===== src/rtl/axil_arb_pkg.sv =====
// Shared types and constants for the two-requester AXI-lite memory arbiter.
package axil_arb_pkg;

    typedef enum logic [2:0] {
        IDLE    = 3'd0,
        WR_ADDR = 3'd1,
        WR_RESP = 3'd2,
        RD_ADDR = 3'd3,
        RD_DATA = 3'd4,
        DONE    = 3'd5
    } arb_state_e;

    localparam logic [1:0] AXI_RESP_OKAY = 2'b00;

    localparam logic REQ0 = 1'b0;
    localparam logic REQ1 = 1'b1;

    function automatic logic resp_is_err(input logic [1:0] resp);
        return resp != AXI_RESP_OKAY;
    endfunction

endpackage


===== src/rtl/axil_mem_arbiter_if.sv =====
// AXI-lite bus (no prot/strobe) connecting the arbiter's master port to a slave.
interface axil_mem_arbiter_if #(
    parameter int ADDR_WIDTH = 32,
    parameter int DATA_WIDTH = 32
);
    logic [ADDR_WIDTH-1:0] awaddr;
    logic                  awvalid;
    logic                  awready;
    logic [DATA_WIDTH-1:0] wdata;
    logic                  wvalid;
    logic                  wready;
    logic [1:0]            bresp;
    logic                  bvalid;
    logic                  bready;
    logic [ADDR_WIDTH-1:0] araddr;
    logic                  arvalid;
    logic                  arready;
    logic [DATA_WIDTH-1:0] rdata;
    logic [1:0]            rresp;
    logic                  rvalid;
    logic                  rready;

    modport master (
        output awaddr, awvalid, wdata, wvalid, bready, araddr, arvalid, rready,
        input  awready, wready, bresp, bvalid, arready, rdata, rresp, rvalid
    );

    modport slave (
        input  awaddr, awvalid, wdata, wvalid, bready, araddr, arvalid, rready,
        output awready, wready, bresp, bvalid, arready, rdata, rresp, rvalid
    );
endinterface


===== src/rtl/axil_mem_arbiter_rr_arb2.sv =====
// Combinational two-way round-robin picker: on a conflict the requester that
// did not win last time is chosen.
module rr_arb2
    import axil_arb_pkg::*;
(
    input  logic [1:0] req,
    input  logic       last_grant,
    output logic       gnt_valid,
    output logic       gnt_id
);
    always_comb begin
        gnt_valid = |req;
        gnt_id    = REQ0;
        if (req == 2'b11) begin
            gnt_id = ~last_grant;
        end else if (req[1]) begin
            gnt_id = REQ1;
        end
    end
endmodule


===== src/rtl/axil_mem_arbiter.sv =====
// Shares one AXI-lite master port between two native memory requesters.
// Optional grant/conflict counters are enabled with `define AXIL_ARB_PERF_CNT_EN.
module axil_mem_arbiter
    import axil_arb_pkg::*;
#(
    parameter int ADDR_WIDTH = 32,
    parameter int DATA_WIDTH = 32
) (
    input  logic                  clk,
    input  logic                  rstn,
    input  logic                  r0_valid,
    input  logic                  r0_write,
    input  logic [ADDR_WIDTH-1:0] r0_addr,
    input  logic [DATA_WIDTH-1:0] r0_wdata,
    output logic                  r0_ready,
    output logic [DATA_WIDTH-1:0] r0_rdata,
    output logic                  r0_err,
    input  logic                  r1_valid,
    input  logic                  r1_write,
    input  logic [ADDR_WIDTH-1:0] r1_addr,
    input  logic [DATA_WIDTH-1:0] r1_wdata,
    output logic                  r1_ready,
    output logic [DATA_WIDTH-1:0] r1_rdata,
    output logic                  r1_err,
`ifdef AXIL_ARB_PERF_CNT_EN
    output logic [31:0]           perf_grant0,
    output logic [31:0]           perf_grant1,
    output logic [31:0]           perf_conflict,
`endif
    axil_mem_arbiter_if.master    m_axil
);
    arb_state_e state, state_nxt;

    logic                  gnt_valid, gnt_id;
    logic                  last_grant, gnt_id_q;
    logic                  sel_write;
    logic [ADDR_WIDTH-1:0] sel_addr, addr_q;
    logic [DATA_WIDTH-1:0] sel_wdata, wdata_q;
    logic                  aw_done_q, w_done_q, aw_done_d, w_done_d;
    logic                  awvalid_q, wvalid_q, bready_q, arvalid_q, rready_q;
    logic [DATA_WIDTH-1:0] rsp_data_d;
    logic                  rsp_err_d;

    rr_arb2 u_rr_arb2 (
        .req        ({r1_valid, r0_valid}),
        .last_grant (last_grant),
        .gnt_valid  (gnt_valid),
        .gnt_id     (gnt_id)
    );

    assign sel_write = (gnt_id == REQ1) ? r1_write : r0_write;
    assign sel_addr  = (gnt_id == REQ1) ? r1_addr  : r0_addr;
    assign sel_wdata = (gnt_id == REQ1) ? r1_wdata : r0_wdata;

    // AW and W complete independently; a handshake in this cycle counts as done.
    assign aw_done_d = (state == WR_ADDR) && (aw_done_q || (awvalid_q && m_axil.awready));
    assign w_done_d  = (state == WR_ADDR) && (w_done_q  || (wvalid_q  && m_axil.wready));

    assign rsp_data_d = (state == RD_DATA) ? m_axil.rdata : '0;
    assign rsp_err_d  = (state == RD_DATA) ? resp_is_err(m_axil.rresp)
                                           : resp_is_err(m_axil.bresp);

    always_ff @(posedge clk or negedge rstn) begin
        if (!rstn) begin
            state <= IDLE;
        end else begin
            state <= state_nxt;
        end
    end

    always_comb begin
        state_nxt = state;
        unique case (state)
            IDLE:    if (gnt_valid) state_nxt = sel_write ? WR_ADDR : RD_ADDR;
            WR_ADDR: if (aw_done_d && w_done_d) state_nxt = WR_RESP;
            WR_RESP: if (m_axil.bvalid) state_nxt = DONE;
            RD_ADDR: if (m_axil.arready) state_nxt = RD_DATA;
            RD_DATA: if (m_axil.rvalid) state_nxt = DONE;
            DONE:    state_nxt = IDLE;
            default: state_nxt = IDLE;
        endcase
    end

    // Every outward signal is a flop loaded from the next state, so it is
    // glitch-free and holds steady while its channel is stalled.
    always_ff @(posedge clk or negedge rstn) begin
        if (!rstn) begin
            last_grant <= REQ1;
            gnt_id_q   <= REQ0;
            addr_q     <= '0;
            wdata_q    <= '0;
            aw_done_q  <= 1'b0;
            w_done_q   <= 1'b0;
            awvalid_q  <= 1'b0;
            wvalid_q   <= 1'b0;
            bready_q   <= 1'b0;
            arvalid_q  <= 1'b0;
            rready_q   <= 1'b0;
            r0_ready   <= 1'b0;
            r0_rdata   <= '0;
            r0_err     <= 1'b0;
            r1_ready   <= 1'b0;
            r1_rdata   <= '0;
            r1_err     <= 1'b0;
        end else begin
            if (state == IDLE && gnt_valid) begin
                addr_q     <= sel_addr;
                wdata_q    <= sel_wdata;
                last_grant <= gnt_id;
                gnt_id_q   <= gnt_id;
            end
            aw_done_q <= aw_done_d;
            w_done_q  <= w_done_d;
            awvalid_q <= (state_nxt == WR_ADDR) && !aw_done_d;
            wvalid_q  <= (state_nxt == WR_ADDR) && !w_done_d;
            bready_q  <= (state_nxt == WR_RESP);
            arvalid_q <= (state_nxt == RD_ADDR);
            rready_q  <= (state_nxt == RD_DATA);
            r0_ready  <= (state_nxt == DONE) && (gnt_id_q == REQ0);
            r1_ready  <= (state_nxt == DONE) && (gnt_id_q == REQ1);
            r0_rdata  <= ((state_nxt == DONE) && (gnt_id_q == REQ0)) ? rsp_data_d : '0;
            r1_rdata  <= ((state_nxt == DONE) && (gnt_id_q == REQ1)) ? rsp_data_d : '0;
            r0_err    <= (state_nxt == DONE) && (gnt_id_q == REQ0) && rsp_err_d;
            r1_err    <= (state_nxt == DONE) && (gnt_id_q == REQ1) && rsp_err_d;
        end
    end

    assign m_axil.awaddr  = addr_q;
    assign m_axil.awvalid = awvalid_q;
    assign m_axil.wdata   = wdata_q;
    assign m_axil.wvalid  = wvalid_q;
    assign m_axil.bready  = bready_q;
    assign m_axil.araddr  = addr_q;
    assign m_axil.arvalid = arvalid_q;
    assign m_axil.rready  = rready_q;

`ifdef AXIL_ARB_PERF_CNT_EN
    always_ff @(posedge clk or negedge rstn) begin
        if (!rstn) begin
            perf_grant0   <= '0;
            perf_grant1   <= '0;
            perf_conflict <= '0;
        end else begin
            if (state == IDLE && gnt_valid) begin
                if (gnt_id == REQ0) perf_grant0 <= perf_grant0 + 32'd1;
                else                perf_grant1 <= perf_grant1 + 32'd1;
            end
            if (state == IDLE && r0_valid && r1_valid) begin
                perf_conflict <= perf_conflict + 32'd1;
            end
        end
    end
`endif

endmodule


===== src/flat_wrapper.sv =====
// flat-port wrapper written by rule: the top's interface ports become plain ports
module axil_mem_arbiter_flat import axil_arb_pkg::*;
#(
    parameter int ADDR_WIDTH = 32,
    parameter int DATA_WIDTH = 32
)
  (clk, rstn, r0_valid, r0_write, r0_addr, r0_wdata, r0_ready, r0_rdata, r0_err, r1_valid, r1_write, r1_addr, r1_wdata, r1_ready, r1_rdata, r1_err, m_axil_awaddr, m_axil_awvalid, m_axil_wdata, m_axil_wvalid, m_axil_bready, m_axil_araddr, m_axil_arvalid, m_axil_rready, m_axil_awready, m_axil_wready, m_axil_bresp, m_axil_bvalid, m_axil_arready, m_axil_rdata, m_axil_rresp, m_axil_rvalid);
  axil_mem_arbiter_if #(.ADDR_WIDTH(ADDR_WIDTH), .DATA_WIDTH(DATA_WIDTH)) m_axil_i ();
  input  logic clk;
  input  logic rstn;
  input  logic r0_valid;
  input  logic r0_write;
  input  logic [ADDR_WIDTH-1:0] r0_addr;
  input  logic [DATA_WIDTH-1:0] r0_wdata;
  output logic r0_ready;
  output logic [DATA_WIDTH-1:0] r0_rdata;
  output logic r0_err;
  input  logic r1_valid;
  input  logic r1_write;
  input  logic [ADDR_WIDTH-1:0] r1_addr;
  input  logic [DATA_WIDTH-1:0] r1_wdata;
  output logic r1_ready;
  output logic [DATA_WIDTH-1:0] r1_rdata;
  output logic r1_err;
  output wire logic [$bits(m_axil_i.awaddr)-1:0] m_axil_awaddr;
  output wire logic [$bits(m_axil_i.awvalid)-1:0] m_axil_awvalid;
  output wire logic [$bits(m_axil_i.wdata)-1:0] m_axil_wdata;
  output wire logic [$bits(m_axil_i.wvalid)-1:0] m_axil_wvalid;
  output wire logic [$bits(m_axil_i.bready)-1:0] m_axil_bready;
  output wire logic [$bits(m_axil_i.araddr)-1:0] m_axil_araddr;
  output wire logic [$bits(m_axil_i.arvalid)-1:0] m_axil_arvalid;
  output wire logic [$bits(m_axil_i.rready)-1:0] m_axil_rready;
  input wire logic [$bits(m_axil_i.awready)-1:0] m_axil_awready;
  input wire logic [$bits(m_axil_i.wready)-1:0] m_axil_wready;
  input wire logic [$bits(m_axil_i.bresp)-1:0] m_axil_bresp;
  input wire logic [$bits(m_axil_i.bvalid)-1:0] m_axil_bvalid;
  input wire logic [$bits(m_axil_i.arready)-1:0] m_axil_arready;
  input wire logic [$bits(m_axil_i.rdata)-1:0] m_axil_rdata;
  input wire logic [$bits(m_axil_i.rresp)-1:0] m_axil_rresp;
  input wire logic [$bits(m_axil_i.rvalid)-1:0] m_axil_rvalid;
  assign m_axil_awaddr = m_axil_i.awaddr;
  assign m_axil_awvalid = m_axil_i.awvalid;
  assign m_axil_wdata = m_axil_i.wdata;
  assign m_axil_wvalid = m_axil_i.wvalid;
  assign m_axil_bready = m_axil_i.bready;
  assign m_axil_araddr = m_axil_i.araddr;
  assign m_axil_arvalid = m_axil_i.arvalid;
  assign m_axil_rready = m_axil_i.rready;
  assign m_axil_i.awready = m_axil_awready;
  assign m_axil_i.wready = m_axil_wready;
  assign m_axil_i.bresp = m_axil_bresp;
  assign m_axil_i.bvalid = m_axil_bvalid;
  assign m_axil_i.arready = m_axil_arready;
  assign m_axil_i.rdata = m_axil_rdata;
  assign m_axil_i.rresp = m_axil_rresp;
  assign m_axil_i.rvalid = m_axil_rvalid;
  axil_mem_arbiter #(.ADDR_WIDTH(ADDR_WIDTH), .DATA_WIDTH(DATA_WIDTH)) u_core (.clk(clk), .rstn(rstn), .r0_valid(r0_valid), .r0_write(r0_write), .r0_addr(r0_addr), .r0_wdata(r0_wdata), .r0_ready(r0_ready), .r0_rdata(r0_rdata), .r0_err(r0_err), .r1_valid(r1_valid), .r1_write(r1_write), .r1_addr(r1_addr), .r1_wdata(r1_wdata), .r1_ready(r1_ready), .r1_rdata(r1_rdata), .r1_err(r1_err), .m_axil(m_axil_i));
endmodule

===== config.mk =====
export PLATFORM = ihp-sg13g2
export DESIGN_NAME = axil_mem_arbiter_flat
export DESIGN_NICKNAME = d
export VERILOG_FILES = /design/src/rtl/axil_arb_pkg.sv /design/src/rtl/axil_mem_arbiter_if.sv /design/src/rtl/axil_mem_arbiter_rr_arb2.sv /design/src/rtl/axil_mem_arbiter.sv /design/src/flat_wrapper.sv
export SDC_FILE = /design/constraint.sdc
export NUM_CORES = 1
export LEC_CHECK = 0
export ABC_AREA = 1
export BUFFER_PORTS_ARGS = -buffer_cell sg13g2_buf_2
export CORE_MARGIN = 24
export CORE_UTILIZATION = 51
export DETAILED_ROUTE_END_ITERATION = 7
export MAX_ROUTING_LAYER = Metal4
export PLACE_DENSITY = 0.95
export SETUP_SLACK_MARGIN = 0.02
export SKIP_LAST_GASP = 1
export SYNTH_ARGS = -nofsm -noshare
export SYNTH_HDL_FRONTEND = slang
export SYNTH_SLANG_ARGS = --single-unit

===== constraint.sdc =====
create_clock -name clk -period 1.8 [get_ports clk]
set_clock_uncertainty 0.05 [all_clocks]
set_input_delay 0.09 -clock clk [delete_from_list [all_inputs] [get_ports clk]]
set_output_delay 0.09 -clock clk [all_outputs]
set_load 0.005 [all_outputs]

===== ihp-sg13g2_excerpts/config.mk =====
# Excerpt of ihp-sg13g2/config.mk
# A value set with ?= is a default, which the design's own settings replace.
export DONT_USE_CELLS += \
sg13g2_lgcp_1 \
sg13g2_sighold \
sg13g2_slgcp_1 \
sg13g2_dfrbp_2
export IO_PLACER_V ?= Metal2
export IO_PLACER_H ?= Metal3
export CORE_MARGIN ?= 17.5
export PLACE_DENSITY ?= 0.65
export MIN_ROUTING_LAYER    ?= Metal2
export MAX_ROUTING_LAYER    ?= Metal5

===== ihp-sg13g2_excerpts/tech.lef =====
# Excerpt of ihp-sg13g2/lef/sg13g2_tech.lef
LAYER Metal2
  TYPE ROUTING ;
  DIRECTION VERTICAL ;
  PITCH 0.48 ;
  WIDTH 0.20 ;
END Metal2
LAYER Metal3
  TYPE ROUTING ;
  DIRECTION HORIZONTAL ;
  PITCH 0.42 ;
  WIDTH 0.20 ;
END Metal3
LAYER Metal4
  TYPE ROUTING ;
  DIRECTION VERTICAL ;
  PITCH 0.48 ;
  WIDTH 0.20 ;
END Metal4
LAYER Metal5
  TYPE ROUTING ;
  DIRECTION HORIZONTAL ;
  PITCH 0.42 ;
  WIDTH 0.20 ;
END Metal5
# Excerpt of ihp-sg13g2/lef/sg13g2_stdcell.lef
SITE CoreSite
  CLASS CORE ;
  SIZE 0.48 BY 3.78 ;
END CoreSite

===== ihp-sg13g2_excerpts/setRC.tcl =====
# Excerpt of ihp-sg13g2/setRC.tcl
# kohm/um and pF/um, for estimates until the routed wires are extracted.
set_layer_rc -layer Metal2 -resistance 2.53519E-03 -capacitance 1.69121E-04
set_layer_rc -layer Metal3 -resistance 1.54329E-03 -capacitance 1.82832E-04
set_layer_rc -layer Metal4 -resistance 6.31424E-04 -capacitance 1.66454E-04
set_layer_rc -layer Metal5 -resistance 6.84051E-04 -capacitance 8.57431E-05
set_wire_rc -signal -resistance 2.07259E-03 -capacitance 1.73072E-04
set_wire_rc -clock -resistance 2.48603E-03 -capacitance 1.44812E-04

===== ihp-sg13g2_excerpts/cells.lib =====
/* Parts of the Liberty data used for synthesis and timing (excerpt, values as in the source). It
   holds, for a selection of cell families, the type with the most total area after synthesis of run
   1. It also covers part of the worst setup path after layout of run 1. Some of that path's arcs
   have their delay table, with only the index points near the path's slews and loads. Of an arc's
   conditions, only those that set its delay on the path are kept. Other cells, attributes and
   tables are omitted. */
/* ihp-sg13g2/lib/sg13g2_stdcell_typ_1p20V_25C.lib */
library (sg13g2_stdcell_typ_1p20V_25C) {
  delay_model : table_lookup;
  capacitive_load_unit (1,pf);
  leakage_power_unit : "1pW";
  time_unit : "1ns";
  voltage_unit : "1V";
  input_threshold_pct_fall : 50;
  input_threshold_pct_rise : 50;
  nom_temperature : 25;
  nom_voltage : 1.2;
  output_threshold_pct_fall : 50;
  output_threshold_pct_rise : 50;
  slew_lower_threshold_pct_fall : 20;
  slew_lower_threshold_pct_rise : 20;
  slew_upper_threshold_pct_fall : 80;
  slew_upper_threshold_pct_rise : 80;
  operating_conditions (sg13g2_stdcell_typ_1p20V_25C) {
    process : 1;
    temperature : 25;
    voltage : 1.2;
  }
  lu_table_template (TIMING_DELAY_7x7ds1) {
    variable_1 : input_net_transition;
    variable_2 : total_output_net_capacitance;
  }
  cell (sg13g2_a21oi_2) {
    area : 14.5152;
    pin (Y) {
      direction : "output";
      function : "!((A1*A2)+B1)";
      timing () {
        related_pin : "B1";
        timing_sense : negative_unate;
        timing_type : combinational;
        when : "(A1 * !A2)";
        cell_rise (TIMING_DELAY_7x7ds1) {
          index_1 ("0.0186, 0.0966");
          index_2 ("0.001, 0.0468");
          values ( \
            "0.0401992, 0.177198", \
            "0.0660543, 0.212434" \
          );
        }
      }
    }
    pin (A1) {
      direction : "input";
      capacitance : 0.00581304;
    }
    pin (A2) {
      direction : "input";
      capacitance : 0.00608028;
    }
    pin (B1) {
      direction : "input";
      capacitance : 0.00564011;
    }
  }
  cell (sg13g2_a22oi_1) {
    area : 10.8486;
    cell_leakage_power : 138.865;
    pin (Y) {
      direction : "output";
      function : "!((A1*A2)+(B1*B2))";
    }
    pin (A1) {
      direction : "input";
      capacitance : 0.00310361;
    }
    pin (A2) {
      direction : "input";
      capacitance : 0.00309569;
    }
    pin (B1) {
      direction : "input";
      capacitance : 0.00303787;
    }
    pin (B2) {
      direction : "input";
      capacitance : 0.00301539;
    }
  }
  cell (sg13g2_dfrbpq_1) {
    area : 48.9888;
    cell_leakage_power : 510.516;
    pin (Q) {
      direction : "output";
      function : "IQ";
    }
    pin (CLK) {
      direction : "input";
      capacitance : 0.00276968;
    }
    pin (D) {
      direction : "input";
      capacitance : 0.00141962;
    }
    pin (RESET_B) {
      direction : "input";
      capacitance : 0.00508666;
    }
    ff (IQ,IQN) {
      clear : "RESET_B'";
      clocked_on : "CLK";
      next_state : "D";
    }
  }
  cell (sg13g2_dfrbpq_2) {
    area : 50.8032;
    pin (Q) {
      direction : "output";
      function : "IQ";
      timing () {
        related_pin : "CLK";
        timing_sense : non_unate;
        timing_type : rising_edge;
        cell_fall (TIMING_DELAY_7x7ds1) {
          index_1 ("0.0186, 0.0966");
          index_2 ("0.001, 0.0468");
          values ( \
            "0.166796, 0.229169", \
            "0.204373, 0.266674" \
          );
        }
      }
    }
    pin (CLK) {
      direction : "input";
      capacitance : 0.00277906;
    }
    pin (D) {
      direction : "input";
      capacitance : 0.00142328;
    }
    pin (RESET_B) {
      direction : "input";
      capacitance : 0.00513072;
    }
    ff (IQ,IQN) {
      clear : "RESET_B'";
      clocked_on : "CLK";
      next_state : "D";
    }
  }
  cell (sg13g2_dlygate4sd3_1) {
    area : 16.3296;
    pin (X) {
      direction : "output";
      function : "A";
      timing () {
        related_pin : "A";
        timing_sense : positive_unate;
        timing_type : combinational;
        cell_rise (TIMING_DELAY_7x7ds1) {
          index_1 ("0.0966, 0.174");
          index_2 ("0.001, 0.0234");
          values ( \
            "0.385669, 0.463611", \
            "0.415674, 0.493533" \
          );
        }
      }
    }
    pin (A) {
      direction : "input";
      capacitance : 0.00150175;
    }
  }
  cell (sg13g2_inv_2) {
    area : 7.2576;
    pin (Y) {
      direction : "output";
      function : "!(A)";
      timing () {
        related_pin : "A";
        timing_sense : negative_unate;
        timing_type : combinational;
        cell_fall (TIMING_DELAY_7x7ds1) {
          index_1 ("0.0966, 0.174, 0.3294");
          index_2 ("0.001, 0.0468");
          values ( \
            "0.0342181, 0.117249", \
            "0.0429622, 0.15119", \
            "0.0539328, 0.201876" \
          );
        }
      }
    }
    pin (A) {
      direction : "input";
      capacitance : 0.00567488;
    }
  }
  cell (sg13g2_nand2_2) {
    area : 10.8864;
    pin (Y) {
      direction : "output";
      function : "!(A*B)";
      timing () {
        related_pin : "B";
        timing_sense : negative_unate;
        timing_type : combinational;
        cell_fall (TIMING_DELAY_7x7ds1) {
          index_1 ("0.0966, 0.174");
          index_2 ("0.001, 0.0468");
          values ( \
            "0.0573555, 0.170153", \
            "0.0707263, 0.201703" \
          );
        }
      }
    }
    pin (A) {
      direction : "input";
      capacitance : 0.00559162;
    }
    pin (B) {
      direction : "input";
      capacitance : 0.00571313;
    }
  }
  cell (sg13g2_nor3_2) {
    area : 16.3296;
    cell_leakage_power : 185.71;
    pin (Y) {
      direction : "output";
      function : "!(A+B+C)";
      timing () {
        related_pin : "A";
        timing_sense : negative_unate;
        timing_type : combinational;
        cell_rise (TIMING_DELAY_7x7ds1) {
          index_1 ("0.0186, 0.0966, 0.174");
          index_2 ("0.001, 0.0468");
          values ( \
            "0.0698204, 0.274513", \
            "0.0948904, 0.301871", \
            "0.109775, 0.323608" \
          );
        }
      }
    }
    pin (A) {
      direction : "input";
      capacitance : 0.00575969;
    }
    pin (B) {
      direction : "input";
      capacitance : 0.0057518;
    }
    pin (C) {
      direction : "input";
      capacitance : 0.00557185;
    }
  }
}

Word-level counts from Yosys, hierarchy flattened
Index checks and enable logic that the tools add are counted.
{"block": "classes", "mux": 16, "reduce_logical": 20, "n_eq_ne": 10, "n_bitwise": 2}
{"op": "32-bit 2-to-1 mux", "n": 5}
{"op": "3-bit 2-to-1 mux", "n": 5}
{"op": "3-bit case mux with 5 select lines", "n": 1}
{"op": "3-bit by 2-bit == test with 1-bit output, second input constant", "n": 4}
{"op": "1-bit logical AND", "n": 12}
{"op": "3-bit == test, second input constant", "n": 3}
{"op": "3-bit by 1-bit == test with 1-bit output, second input constant", "n": 2}
{"op": "1-bit 2-to-1 mux", "n": 4}
{"op": "2-bit nonzero test", "n": 2}
{"op": "3-bit zero test", "n": 1}
{"op": "2-bit == test, second input constant", "n": 1}
{"op": "1-bit zero test", "n": 2}
{"op": "1-bit logical OR", "n": 2}
{"op": "2-bit 2-to-1 mux", "n": 1}
{"op": "1-bit NOT", "n": 2}
{"op": "2-bit OR reduction", "n": 1}
{"block": "word_totals", "register_bits": 144, "in_bits": 175, "output_inout_bits": 169}

Longest topological paths before layout
Gate-level depths: netlist of run 1.
{"block": "depth", "ltp_word": 9, "ltp_mapped": 9, "mapped_depth_nobuf": 9}

By module
A second synthesis of run 1 with hierarchy kept.
{"block": "unflattened", "cells_unflattened": 618, "area_unflattened_um2": 10967.5}
{"mod": "axil_mem_arbiter", "area_per_inst_um2": 10933.0, "cells_per_inst": 615, "seq_area_each_um2": 7054.4, "n_inst": 1}
{"mod": "rr_arb2", "area_per_inst_um2": 34.5, "cells_per_inst": 3, "seq_area_each_um2": 0.0, "n_inst": 1}

Least setup slack after synthesis of run 1
No wires, ideal clock.
{"block": "synth_path", "path_kind": "register to register", "start": "register u_core.state[1]", "end": "register u_core.r0_rdata[22]", "stages_incl_launch_ff": 8, "period_less_slack_ns": 1.018, "arrival_ns": 0.838, "path_slack_ns": 0.782, "t_required_ns": 1.620, "path_cell_list": "dfrbpq_1 -> nand3_1 -> o21ai_1 -> inv_1 -> nor2_2 -> inv_4 -> buf_8 -> nor3_2"}
{"block": "synth_between", "elab_chain_len": 8}
{"item": "from (decl)", "line_no": "axil_mem_arbiter.sv:32", "source": "arb_state_e state, state_nxt;"}
{"item": "from (signal assigned)", "line_no": "axil_mem_arbiter.sv:67", "source": "state <= state_nxt;"}
{"item": "3-bit by 1-bit == test with 1-bit output", "line_no": "axil_mem_arbiter.sv:56, axil_mem_arbiter.sv:57, axil_mem_arbiter.sv:73"}
{"item": "1-bit logical AND (on tied branches)", "line_no": "axil_mem_arbiter.sv:56, axil_mem_arbiter.sv:57"}
{"item": "1-bit logical AND", "line_no": "axil_mem_arbiter.sv:75", "source": "WR_ADDR: if (aw_done_d && w_done_d) state_nxt = WR_RESP;"}
{"item": "3-bit 2-to-1 mux", "line_no": "axil_mem_arbiter.sv:75"}
{"item": "3-bit case mux with 5 select lines", "line_no": "axil_mem_arbiter.sv:73", "source": "unique case (state)"}
{"item": "3-bit == test", "line_no": "axil_mem_arbiter.sv:121", "source": "r0_rdata <= ((state_nxt == DONE) && (gnt_id_q == REQ0)) ? rsp_data_d : '0;"}
{"item": "1-bit logical AND", "line_no": "axil_mem_arbiter.sv:121"}
{"item": "32-bit 2-to-1 mux *", "line_no": "axil_mem_arbiter.sv:121"}
{"item": "to (signal assigned)", "line_no": "axil_mem_arbiter.sv:121"}
{"item": "to (decl)", "line_no": "axil_mem_arbiter.sv:16", "source": "output logic [DATA_WIDTH-1:0] r0_rdata,"}
Every way passes the cells marked *; elsewhere a longest branch is shown, timed or not.
A chain may end at the register's enable or synchronous reset.

Worst setup path after layout of run 1
{"block": "layout_path", "start": "register u_core.state[2]", "end": "register u_core.addr_q[13] (netlist: u_core.m_axil.araddr[13])"}
{"block": "layout_between", "elab_chain_len": 2}
{"item": "3-bit zero test", "line_no": "axil_mem_arbiter.sv:106", "source": "if (state == IDLE && gnt_valid) begin"}
{"item": "1-bit logical AND", "line_no": "axil_mem_arbiter.sv:106"}
{"item": "to (signal assigned)", "line_no": "axil_mem_arbiter.sv:107", "source": "addr_q <= sel_addr;"}
{"item": "to (decl)", "line_no": "axil_mem_arbiter.sv:37", "source": "logic [ADDR_WIDTH-1:0] sel_addr, addr_q;"}
Every way passes these cells.

Cells and area after synthesis of run 1, for the excerpt's cell types
{"cell": "dfrbpq_1", "n": 144, "area_um2": 7054.4}
{"cell": "nor3_2", "n": 61, "area_um2": 996.1}
{"cell": "a22oi_1", "n": 64, "area_um2": 694.3}
{"cell": "a21oi_2", "n": 1, "area_um2": 14.5}
{"cell": "inv_2", "n": 1, "area_um2": 7.3}
{"cell": "types not in the excerpt (18)", "n": 299, "area_um2": 2375.0}
{"cell": "total", "n": 570, "area_um2": 11141.6}

Worst setup path after layout of run 1, arc by arc
Loads are pin plus wire capacitance. Wire resistance can move a delay away from a plain table lookup.
{"block": "layout_launch", "path_kind": "register to register", "launch_clk_at_ns": 0.3626}
{"cell": "dfrbpq_2", "arc": "CLK -> Q", "edge_in_out": "rise -> fall", "input_wire_delay_ns": 0.0000, "in_slew_ns": 0.0286, "load_cap_pF": 0.0281, "cell_delay_ns": 0.2084}
{"cell": "nor3_2", "arc": "A -> Y", "edge_in_out": "fall -> rise", "input_wire_delay_ns": 0.0002, "in_slew_ns": 0.0554, "load_cap_pF": 0.0144, "cell_delay_ns": 0.1419}
{"cell": "inv_2", "arc": "A -> Y", "edge_in_out": "rise -> fall", "input_wire_delay_ns": 0.0002, "in_slew_ns": 0.1272, "load_cap_pF": 0.0225, "cell_delay_ns": 0.0812}
{"cell": "a21oi_2", "arc": "B1 -> Y", "edge_in_out": "fall -> rise", "input_wire_delay_ns": 0.0003, "in_slew_ns": 0.0602, "load_cap_pF": 0.0347, "cell_delay_ns": 0.1580}
{"cell": "nand2_2", "arc": "B -> Y", "edge_in_out": "rise -> fall", "input_wire_delay_ns": 0.0005, "in_slew_ns": 0.1665, "load_cap_pF": 0.0349, "cell_delay_ns": 0.1645}
{"cell": "buf_1", "arc": "A -> X", "edge_in_out": "fall -> fall", "input_wire_delay_ns": 0.0004, "in_slew_ns": 0.1298, "load_cap_pF": 0.0059, "cell_delay_ns": 0.1066}
{"cell": "buf_4", "arc": "A -> X", "edge_in_out": "fall -> fall", "input_wire_delay_ns": 0.0001, "in_slew_ns": 0.0312, "load_cap_pF": 0.0449, "cell_delay_ns": 0.0985}
{"cell": "buf_1", "arc": "A -> X", "edge_in_out": "fall -> fall", "input_wire_delay_ns": 0.0006, "in_slew_ns": 0.0479, "load_cap_pF": 0.0264, "cell_delay_ns": 0.1271}
{"cell": "o21ai_1", "arc": "A2 -> Y", "edge_in_out": "fall -> rise", "input_wire_delay_ns": 0.0006, "in_slew_ns": 0.0878, "load_cap_pF": 0.0122, "cell_delay_ns": 0.1666}
{"cell": "dlygate4sd3_1", "arc": "A -> X", "edge_in_out": "rise -> rise", "input_wire_delay_ns": 0.0002, "in_slew_ns": 0.1554, "load_cap_pF": 0.0078, "cell_delay_ns": 0.4320}
{"block": "layout_path_end", "arrival_ns": 2.0508, "t_required_ns": 1.9942, "path_slack_ns": -0.0566}

==> flow_summary_export.csv, run 1 <==
group,metric,value,unit
run_status,status,"finished with violations",
run_status,failed_checks,"max-fanout violations, negative setup slack",
cells_and_area,layout-drive-gt1-share,0.424,
power_and_ir_drop,seq_power_share,0.430,
floorplan,start_util,0.526,
detailed_routing,drtIter0Drc,1074,
worst_setup_path,max_stage_delay,0.43,ns
logic_synthesis,synth_fp_nets,745,
logic_synthesis,yosysMostFrequentCell,"dfrbpq_1",
sta,setup_viol,3,
detailed_routing,wl_metal3,22300,um
sta,whs,0.0842,ns
worst_setup_path,cp_max_fo,7,
logic_synthesis,yosysTopAreaCellShare,0.633,
logic_synthesis,synthTopCellsByArea,"dfrbpq_1 (63%), nor3_2 (8.9%), a22oi_1 (6.2%), o21ai_1 (5.5%), inv_1 (5.5%)",
power_and_ir_drop,netSwitchingFraction,0.287,
sta,drv_fanout,1,
job,maxCapViolations,0,
place,gp_congestion,0.833,
detailed_routing,metal2Wirelength,21800,um
power_and_ir_drop,ir_drop,12600,uV
floorplan,num_io_pins,344,
power_and_ir_drop,p_per_area,761,nW/um^2
logic_synthesis,synthTopCellsByCount,"dfrbpq_1 (144), inv_1 (112), o21ai_1 (68)",
clock_tree,cts_sinks,144,
detailed_routing,viasPerCell,6.66,
place,hpwl,27700,um
worst_setup_path,criticalPathCategory,"flip-flop to flip-flop",
logic_synthesis,synth_area,11100,sq um
place,port_buffers,343,
floorplan,tap-cell-count,0,
sta,period_needed,1.86,ns
power_and_ir_drop,p_comb_frac,0.291,
power_and_ir_drop,p_int,10100,uW
place,dp_slack,0.341,ns
global_route,grt_pass1_wl,67800,um
cells_and_area,syn2layout_area_growth,67.2,%
floorplan,fp.dieW,196,um
worst_setup_path,crit_buf_inv,5,
detailed_routing,routedWlPerCell,43.8,um
power_and_ir_drop,finalPower,14200,uW
cells_and_area,fillerInstances,515,
worst_setup_path,crit_arrival,2.05,ns
clock_tree,clkTransAtPathRegs,0.03,ns
clock_tree,clockBufferDepth,3,
detailed_routing,drt-total-wl,51000,um
power_and_ir_drop,clockPowerShare,0.280,
clock_tree,cts_buffers,49,
detailed_routing,dr.pass1.iters,5,
sta,slew_headroom,0.879,
clock_tree,clock_latency,0.36,ns
floorplan,die-area,38300,sq um
cells_and_area,diodes,0,
logic_synthesis,syn_avg_cell_area,19.6,sq um
logic_synthesis,synth-seq-cells,144,
detailed_routing,drc,0,
sta,finalHoldViolCount,0,
worst_setup_path,start_kind,"flip-flop",
worst_setup_path,crit_family,"buffers and inverters",
detailed_routing,wl_metal4,6890,um
detailed_routing,postRouteAntennaNets,0,
logic_synthesis,dominantRegCellSynth,"dfrbpq_1",
floorplan,core_region_area,21200,sq um
sta,tightest_slew,0.304,ns
cells_and_area,final_nets,1325,
power_and_ir_drop,p_leak,0.396,uW
min_path,min_path_type,"input pin to asynchronous set/reset pin",
worst_setup_path,slowest_stage,"dlygate4sd3_1",
worst_setup_path,end_kind,"flip-flop",
sta,setup_slack,-0.0566,ns
logic_synthesis,ys_seq_area_frac,0.633,
logic_synthesis,synth_top_area_cell,"dfrbpq_1",
power_and_ir_drop,switchingPower,4070,uW
global_route,grt_antenna_before_repair,0,
sta,slew_viol_final,0,
global_route,first_global_vias,7335,
worst_setup_path,crit_path_frequent_cell,"buf_1",
logic_synthesis,yosysWarnings,1,
sta,rsz0062_at_grt,"yes",
global_route,grt_overflow,0,
floorplan,row_count,38,
worst_setup_path,required,1.99,ns
clock_tree,h-tree-depth,5,
worst_setup_path,crit_chain,"nor3_2 > inv_2 > a21oi_2 > nand2_2 > buf_1 > buf_4 > buf_1 > o21ai_1 > dlygate4sd3_1",
logic_synthesis,synthCells,570,
clock_tree,cts_tree,"done",
detailed_routing,vias,7755,
sta,max_freq,539,MHz
floorplan,chipHeight,196,um
global_route,grt_usage,0.226,
logic_synthesis,ys_types,23,
global_route,grt_max_degree,17,
sta,fin_crit_sh,1.03,
clock_tree,root_buffer,"buf_8",
-- area by class of cell --
cell class | count | area [sq um] | share of cell area
Sequential cell | 144 | 7060 | 0.379
Timing Repair Buffer | 595 | 6560 | 0.352
Multi-Input combinational cell | 244 | 2770 | 0.149
Clock buffer | 49 | 1500 | 0.0807
Inverter | 116 | 657 | 0.0353
Clock inverter | 16 | 87.1 | 0.00467
-- metrics by stage --
step                      cells  setup TNS [ns]  cell area [sq um]   util
after CTS                  1157               0              18500  0.874
after global placement      925               0              14200  0.670
final                      1164         -0.0927              18600  0.880
after floorplan             570               0              11100      -
after detailed placement    925               0              14200  0.670
after global routing       1164          -0.415              18600  0.880
-- flip-flops by register name, summed over array words and instances (netlist names), 3 cells and up --
| name | cells |
|---|---|
| u_core.m_axil.araddr | 32 |
| u_core.m_axil.wdata | 32 |
| u_core.r0_rdata | 32 |
| u_core.r1_rdata | 32 |
| u_core.state | 3 |
-- layout by cell type, fill, tap and decap left out, types with 16 or more instances in the layout --
| master | count |
|---|---|
| buf_2 | 358 |
| dlygate4sd3_1 | 167 |
| dfrbpq_1 | 141 |
| inv_1 | 126 |
| o21ai_1 | 68 |
| a22oi_1 | 64 |
| nor3_2 | 61 |
| buf_1 | 61 |
| buf_8 | 34 |
| buf_16 | 16 |
-- path summary, 6_finish.rpt --
| kind | to | cells after the start | slack (ns) | start |
|---|---|---|---|---|
| setup / recovery | u_core.m_axil.araddr[13]$_DFFE_PN0P_ | 9 | -0.06 | u_core.state[2]$_DFF_PN0_ |
| setup reg to reg | u_core.m_axil.araddr[13]$_DFFE_PN0P_ | 9 | -0.06 | u_core.state[2]$_DFF_PN0_ |
| max in group asynchronous | u_core.r0_rdata[19]$_DFF_PN0_ | 4 | 1.04 | rstn |
| min in group clk | u_core.r0_err$_DFF_PN0_ | 4 | 0.09 | m_axil_rresp[1] |
| hold reg to reg | u_core.r0_ready$_DFF_PN0_ | 1 | 0.28 | u_core.gnt_id_q$_DFFE_PN0P_ |
| hold / removal | u_core.m_axil.wdata[17]$_DFFE_PN0P_ | 2 | 0.08 | rstn |
-- power by group through the flow --
| stage | Clock, uW | Combinational, uW | Sequential (uW) |
|---|---|---|---|
| 3_3_place_gp | 0 | 2510 | 5880 |
| 6_report | 3970 | 4120 | 6100 |
| 4_1_cts | 3850 | 3510 | 5920 |
| 2_1_floorplan | 0 | 1360 | 5840 |
| 5_1_grt | 4090 | 4260 | 6100 |
| 3_5_place_dp | 0 | 2650 | 5910 |
-- metal layers --
metal,track usage,share of wire,vias up
Metal4,0.0458,0.14,0
Metal1,-,-,3147
Metal5,-,0,-
Metal2,0.382,0.43,3755
Metal3,0.244,0.44,853
-- kinds of logic after synthesis --
logic type / count (synthesis) / share of synthesized area
buffers and inverters: 182 / 0.119
AOI/OAI and AO/OA: 135 / 0.121
DFF: 144 / 0.633
and+or+nand+nor: 109 / 0.127
-- timing repair --
action	in CTS	in global routing
hold endpoints to repair	135	0
gates resized for setup	0	25
setup buffers	0	7
setup endpoints to repair	0	35
hold buffers	167	0
-- worst register-to-register path: stages (launching register included) --
cell and delay [ns]:
dfrbpq_2 0.21, nor3_2 0.14, inv_2 0.08, a21oi_2 0.16
nand2_2 0.17, buf_1 0.11, buf_4 0.10, buf_1 0.13
o21ai_1 0.17, dlygate4sd3_1 0.43
Note: power is estimated with default switching activity, not from simulation.
==> run 2, diff against run 1 <==
CORE_MARGIN = default   (was 24)
==> run 2 against run 1 <==
Compared with the run above: the flow still finishes with violations (max-fanout violations, negative setup slack); non-clock buffer count increased by 5; cell area decreased by 0.17%; sequential share of layout area about the same; total power decreased by 2.1%; clock power about the same; utilization decreased by 0.15 points; largest cell class unchanged.
==> flow_summary_export.csv, run 2 (same netlist as run 1, synthesis figures left out) <==
group,metric,value,unit
power_and_ir_drop,p_leak,0.400,uW
floorplan,fp.dieW,183,um
power_and_ir_drop,seq_power_share,0.438,
run_status,status,"finished with violations",
sta,setup_slack,-0.0181,ns
power_and_ir_drop,ir_drop,13700,uV
cells_and_area,final_common_cell,"buf_2",
cells_and_area,layout-drive-gt1-share,0.410,
detailed_routing,postRouteAntennaNets,0,
place,hpwl,25500,um
clock_tree,cts_tree,"done",
detailed_routing,vias,7782,
sta,tightest_slew,0.293,ns
worst_setup_path,start_kind,"flip-flop",
worst_setup_path,crit_arrival,2.01,ns
detailed_routing,routedWlPerCell,41.9,um
floorplan,row_count,38,
sta,max_freq,550,MHz
place,place_inst,930,
sta,setup_tns,-0.0211,ns
power_and_ir_drop,switchingPower,4020,uW
worst_setup_path,criticalPathCategory,"flip-flop to flip-flop",
clock_tree,clockBufferDepth,3,
power_and_ir_drop,finalPower,13900,uW
clock_tree,clkTransAtPathRegs,0.03,ns
place,gp_congestion,0.744,
detailed_routing,drtIter0Drc,976,
floorplan,die-area,33400,sq um
worst_setup_path,crit_chain,"nor3_2 > inv_1 > a21oi_2 > inv_4 > buf_2 > buf_2 > a22oi_1 > o21ai_1 > dlygate4sd3_1",
global_route,grt_pass1_wl,65200,um
worst_setup_path,slowest_stage,"dlygate4sd3_1",
detailed_routing,dr.pass1.iters,5,
place,dp_slack,0.278,ns
power_and_ir_drop,p_per_area,747,nW/um^2
cells_and_area,layout_common_cells,"buf_2 (353), dlygate4sd3_1 (167), dfrbpq_1 (143), inv_1 (127), buf_1 (77)",
sta,drv_fanout,1,
global_route,grt_max_degree,17,
power_and_ir_drop,clockPowerShare,0.287,
cells_and_area,final_cells,1169,
global_route,grt_usage,0.248,
power_and_ir_drop,p_comb_frac,0.275,
worst_setup_path,crit_path_frequent_cell,"buf_2",
power_and_ir_drop,p_int,9870,uW
detailed_routing,drc,0,
sta,slew_viol_final,0,
clock_tree,clock_latency,0.36,ns
worst_setup_path,crit_buf_inv,5,
power_and_ir_drop,netSwitchingFraction,0.289,
floorplan,start_util,0.526,
cells_and_area,syn2layout_area_growth,66.9,%
detailed_routing,viasPerCell,6.66,
place,port_buffers,343,
floorplan,num_io_pins,344,
sta,rsz0062_at_grt,"yes",
cells_and_area,diodes,0,
job,maxCapViolations,0,
sta,slew_headroom,0.883,
cells_and_area,fillerInstances,505,
global_route,first_global_vias,7201,
cells_and_area,final_nets,1330,
worst_setup_path,cp_max_fo,8,
worst_setup_path,crit_family,"buffers and inverters",
clock_tree,cts_buffers,49,
global_route,grt_antenna_before_repair,0,
sta,fin_crit_sh,1.01,
clock_tree,cts_sinks,144,
worst_setup_path,end_kind,"flip-flop",
worst_setup_path,required,1.99,ns
floorplan,core_region_area,21200,sq um
floorplan,chipHeight,183,um
worst_setup_path,max_stage_delay,0.43,ns
clock_tree,h-tree-depth,5,
sta,period_needed,1.82,ns
global_route,grt_overflow,0,
sta,setup_viol,2,
detailed_routing,drt-total-wl,49000,um
run_status,failed_checks,"max-fanout violations, negative setup slack",
clock_tree,root_buffer,"buf_8",
min_path,min_path_type,"input pin to asynchronous set/reset pin",
floorplan,tap-cell-count,0,
sta,finalHoldViolCount,0,
## run 2: metal layers
| metal | wire [um] | global-route usage | part of all wire |
|---|---|---|---|
| Metal4 | 7120 | 0.0243 | 0.15 |
| Metal5 | 0 | - | 0 |
| Metal3 | 20900 | 0.262 | 0.43 |
| Metal2 | 20900 | 0.454 | 0.43 |
## run 2: metrics by stage
step | util | hold WS (ns) | cell area [sq um]
2_1_floorplan | - | 0.137 | 11100
3_3_place_gp | 0.671 | 0.208 | 14200
3_5_place_dp | 0.671 | 0.214 | 14200
4_1_cts | 0.875 | 0.0437 | 18500
5_1_grt | 0.879 | 0.0525 | 18600
6_report | 0.879 | 0.0766 | 18600
## run 2: worst reg2reg max path, delay by kind of cell, from the launching register on
| kind | cells | stage delay (ns) |
|---|---|---|
| AOI/OAI and AO/OA | 3 | 0.37 |
| buffers and inverters | 5 | 0.92 |
| DFF | 1 | 0.23 |
| and+or+nand+nor | 1 | 0.13 |
## run 2: power by group through the flow
stage / logic (uW) / clock network [uW] / registers, uW
finish: 3820 / 3990 / 6080
global route: 3960 / 4110 / 6090
global placement: 2450 / 0 / 5890
floorplan: 1360 / 0 / 5840
CTS: 3190 / 3850 / 5910
detailed placement: 2580 / 0 / 5920
## run 2: path summary, 6_finish.rpt
kind	startpoint	end	slack (ns)	cells past startpoint
worst min register to register	u_core.gnt_id_q$_DFFE_PN0P_	u_core.r0_ready$_DFF_PN0_	0.26	1
worst max register to register	u_core.state[1]$_DFF_PN0_	u_core.m_axil.araddr[19]$_DFFE_PN0P_	-0.02	9
min in group clk	m_axil_bresp[1]	u_core.r1_err$_DFF_PN0_	0.08	4
worst max-delay path	u_core.state[1]$_DFF_PN0_	u_core.m_axil.araddr[19]$_DFFE_PN0P_	-0.02	9
max in group asynchronous	rstn	u_core.m_axil.araddr[18]$_DFFE_PN0P_	1.08	3
worst min-delay path	rstn	u_core.r1_rdata[16]$_DFF_PN0_	0.08	2
## run 2: final cells by class
type,instances,area (sq um),share of cell area
sequential,144,7060,0.379
timing repair buffer,600,6530,0.351
multi-input combinational,244,2770,0.149
clock buffer,49,1500,0.0809
inverter,116,655,0.0352
clock inverter,16,87.1,0.00468
## run 2: timing repair
item,in CTS,in global routing
gates resized for setup,0,11
hold endpoints to repair,135,0
endpoints found under the setup margin,0,19
hold buffers,167,0
setup buffers,0,7
==> run 3, diff against run 2 <==
==> constraint.sdc (replaced) <==
create_clock -name clk -period 1.8 [get_ports clk]
set_clock_uncertainty 0.05 [all_clocks]
set_input_delay 0.27 -clock clk [delete_from_list [all_inputs] [get_ports clk]]
set_output_delay 0.27 -clock clk [all_outputs]
set_load 0.005 [all_outputs]
==> run 3 against run 2 <==
Compared with the run above: the flow finishes with violations (max-fanout violations); clock power fell by 4%; utilization decreased by 13 points; total power decreased by 10%; first-iteration DRC count is 59% lower; final cell count decreased by 15%; worst setup slack improved by 0.19 ns; fmax increased by 12%; clock-buffer cell count did not move; non-clock buffer count fell by 177; largest cell class unchanged; largest power group unchanged.
==> flow_summary_export.csv, run 3 (same netlist as run 1, synthesis figures left out) <==
group,metric,value,unit
cells_and_area,syn2layout_area_growth,41.9,%
sta,rsz0062_at_grt,"no",
sta,fin_crit_sh,0.903,
clock_tree,clockBufferDepth,3,
cells_and_area,final_nets,1153,
place,gp_congestion,0.734,
min_path,min_path_type,"input pin to flip-flop",
worst_setup_path,max_stage_delay,0.25,ns
power_and_ir_drop,p_leak,0.497,uW
worst_setup_path,crit_buf_inv,3,
clock_tree,clkTransAtPathRegs,0.03,ns
detailed_routing,vias,5722,
floorplan,die-area,33400,sq um
clock_tree,h-tree-depth,5,
place,port_buffers,343,
detailed_routing,postRouteAntennaNets,0,
sta,finalHoldViolCount,0,
sta,setup_slack,0.174,ns
floorplan,chipHeight,183,um
sta,period_needed,1.63,ns
clock_tree,postCtsSetupBuffers,0,
global_route,grt_usage,0.175,
clock_tree,clock_latency,0.36,ns
detailed_routing,drtIter0Drc,398,
clock_tree,cts_sinks,144,
worst_setup_path,crit_path_frequent_cell,"buf_1",
floorplan,tap-cell-count,0,
global_route,grt_antenna_before_repair,0,
floorplan,core_region_area,21200,sq um
detailed_routing,dr.pass1.iters,4,
floorplan,num_io_pins,344,
worst_setup_path,crit_family,"buffers and inverters",
worst_setup_path,required,1.94,ns
sta,slew_viol_final,0,
cells_and_area,final_common_cell,"buf_2",
global_route,grt_overflow,0,
clock_tree,cts_buffers,49,
sta,slew_headroom,0.893,
clock_tree,ctsResizeCount,0,
floorplan,fp.dieW,183,um
global_route,grt_max_degree,17,
clock_tree,cts_hold_buf,0,
cells_and_area,diodes,0,
floorplan,start_util,0.526,
power_and_ir_drop,ir_drop,8750,uV
worst_setup_path,worstSetupStartpoint,"u_core.state[1]$_DFF_PN0_",
sta,setup_viol,0,
power_and_ir_drop,p_per_area,791,nW/um^2
sta,max_freq,615,MHz
run_status,status,"finished with violations",
global_route,first_global_vias,5850,
sta,drv_fanout,1,
cells_and_area,layout-drive-gt1-share,0.475,
worst_setup_path,end_kind,"flip-flop",
min_path,hold_path.startpoint,"r0_wdata[9]",
clock_tree,cts_tree,"done",
place,dp_slack,0.324,ns
detailed_routing,drt-total-wl,32900,um
detailed_routing,drc,0,
floorplan,row_count,38,
sta,tightest_slew,0.268,ns
job,maxCapViolations,0,
cells_and_area,layout_common_cells,"buf_2 (347), dfrbpq_1 (144), inv_1 (128), buf_1 (71), o21ai_1 (68)",
worst_setup_path,slowest_stage,"dfrbpq_1",
sta,setup_tns,0,ns
worst_setup_path,rr_startpoint,"u_core.state[1]$_DFF_PN0_",
worst_setup_path,crit_chain,"nor3_2 > inv_1 > a21oi_2 > nand2_1 > buf_1 > buf_1 > o21ai_1",
detailed_routing,routedWlPerCell,33.2,um
place,hpwl,24900,um
worst_setup_path,criticalPathCategory,"flip-flop to flip-flop",
clock_tree,root_buffer,"buf_8",
worst_setup_path,crit_arrival,1.76,ns
detailed_routing,viasPerCell,5.77,
worst_setup_path,start_kind,"flip-flop",
global_route,grt_pass1_wl,46900,um
worst_setup_path,cp_max_fo,8,
run_status,failed_checks,"max-fanout violations",
==> run 3: cell types whose count changed in the layout (fill, tap and decap cells not counted), sizes merged <==
cell	before	now
dlygate4sd3	167	0
buf	482	472
==> run 3: worst paths after layout <==
check,slack [ns],endpoint,cells past startpoint
setup reg to reg,0.17,u_core.m_axil.araddr[24]$_DFFE_PN0P_,7
max in group asynchronous,0.99,u_core.r1_rdata[18]$_DFF_PN0_,4
hold / removal,0.03,u_core.m_axil.wdata[9]$_DFFE_PN0P_,3
min in group asynchronous,0.14,u_core.r1_rdata[16]$_DFF_PN0_,1
setup / recovery,0.17,u_core.m_axil.araddr[24]$_DFFE_PN0P_,7
hold reg to reg,0.26,u_core.r0_ready$_DFF_PN0_,1
==> run 3: metal layers <==
metal   up-vias  GRT usage  wire length [um]
Metal1     2804          -                 -
Metal2     2688      0.308             15900
Metal3      230      0.205             15500
Metal4        0    0.00363              1480
Metal5        -          -                 0
==> run 3: cell type report <==
cell class	instances	area, sq um
clock inverters	16	87.1
multi-input cells	244	2760
flip-flops and latches	144	7050
inverters	116	650
repair buffers	423	3760
fillers	773	5350
clock buffers	49	1500
==> run 3: worst min-delay path, stage by stage <==
cell and delay (ns):
buf_2 0.06, inv_1 0.03, o21ai_1 0.05
==> run 3: metrics by stage <==
| step | std cells | area, sq um | hold slack [ns] | total power, uW | util |
|---|---|---|---|---|---|
| finish | 992 | 15800 | 0.0298 | 12500 | 0.747 |
| detailed placement | 927 | 14200 | 0.263 | 8520 | 0.672 |
| CTS | 992 | 15800 | 0.0117 | 12500 | 0.747 |
| global placement | 927 | 14200 | 0.257 | 8380 | 0.672 |
| global route | 992 | 15800 | 0.00731 | 12900 | 0.747 |
| floorplan | 570 | 11100 | 0.225 | 7200 | - |
==> run 3: power by group <==
part,internal [uW],total (uW),switching (uW)
Sequential,5530,5940,413
Combinational,1170,2720,1550
Clock,2660,3840,1190
Total,9360,12500,3150
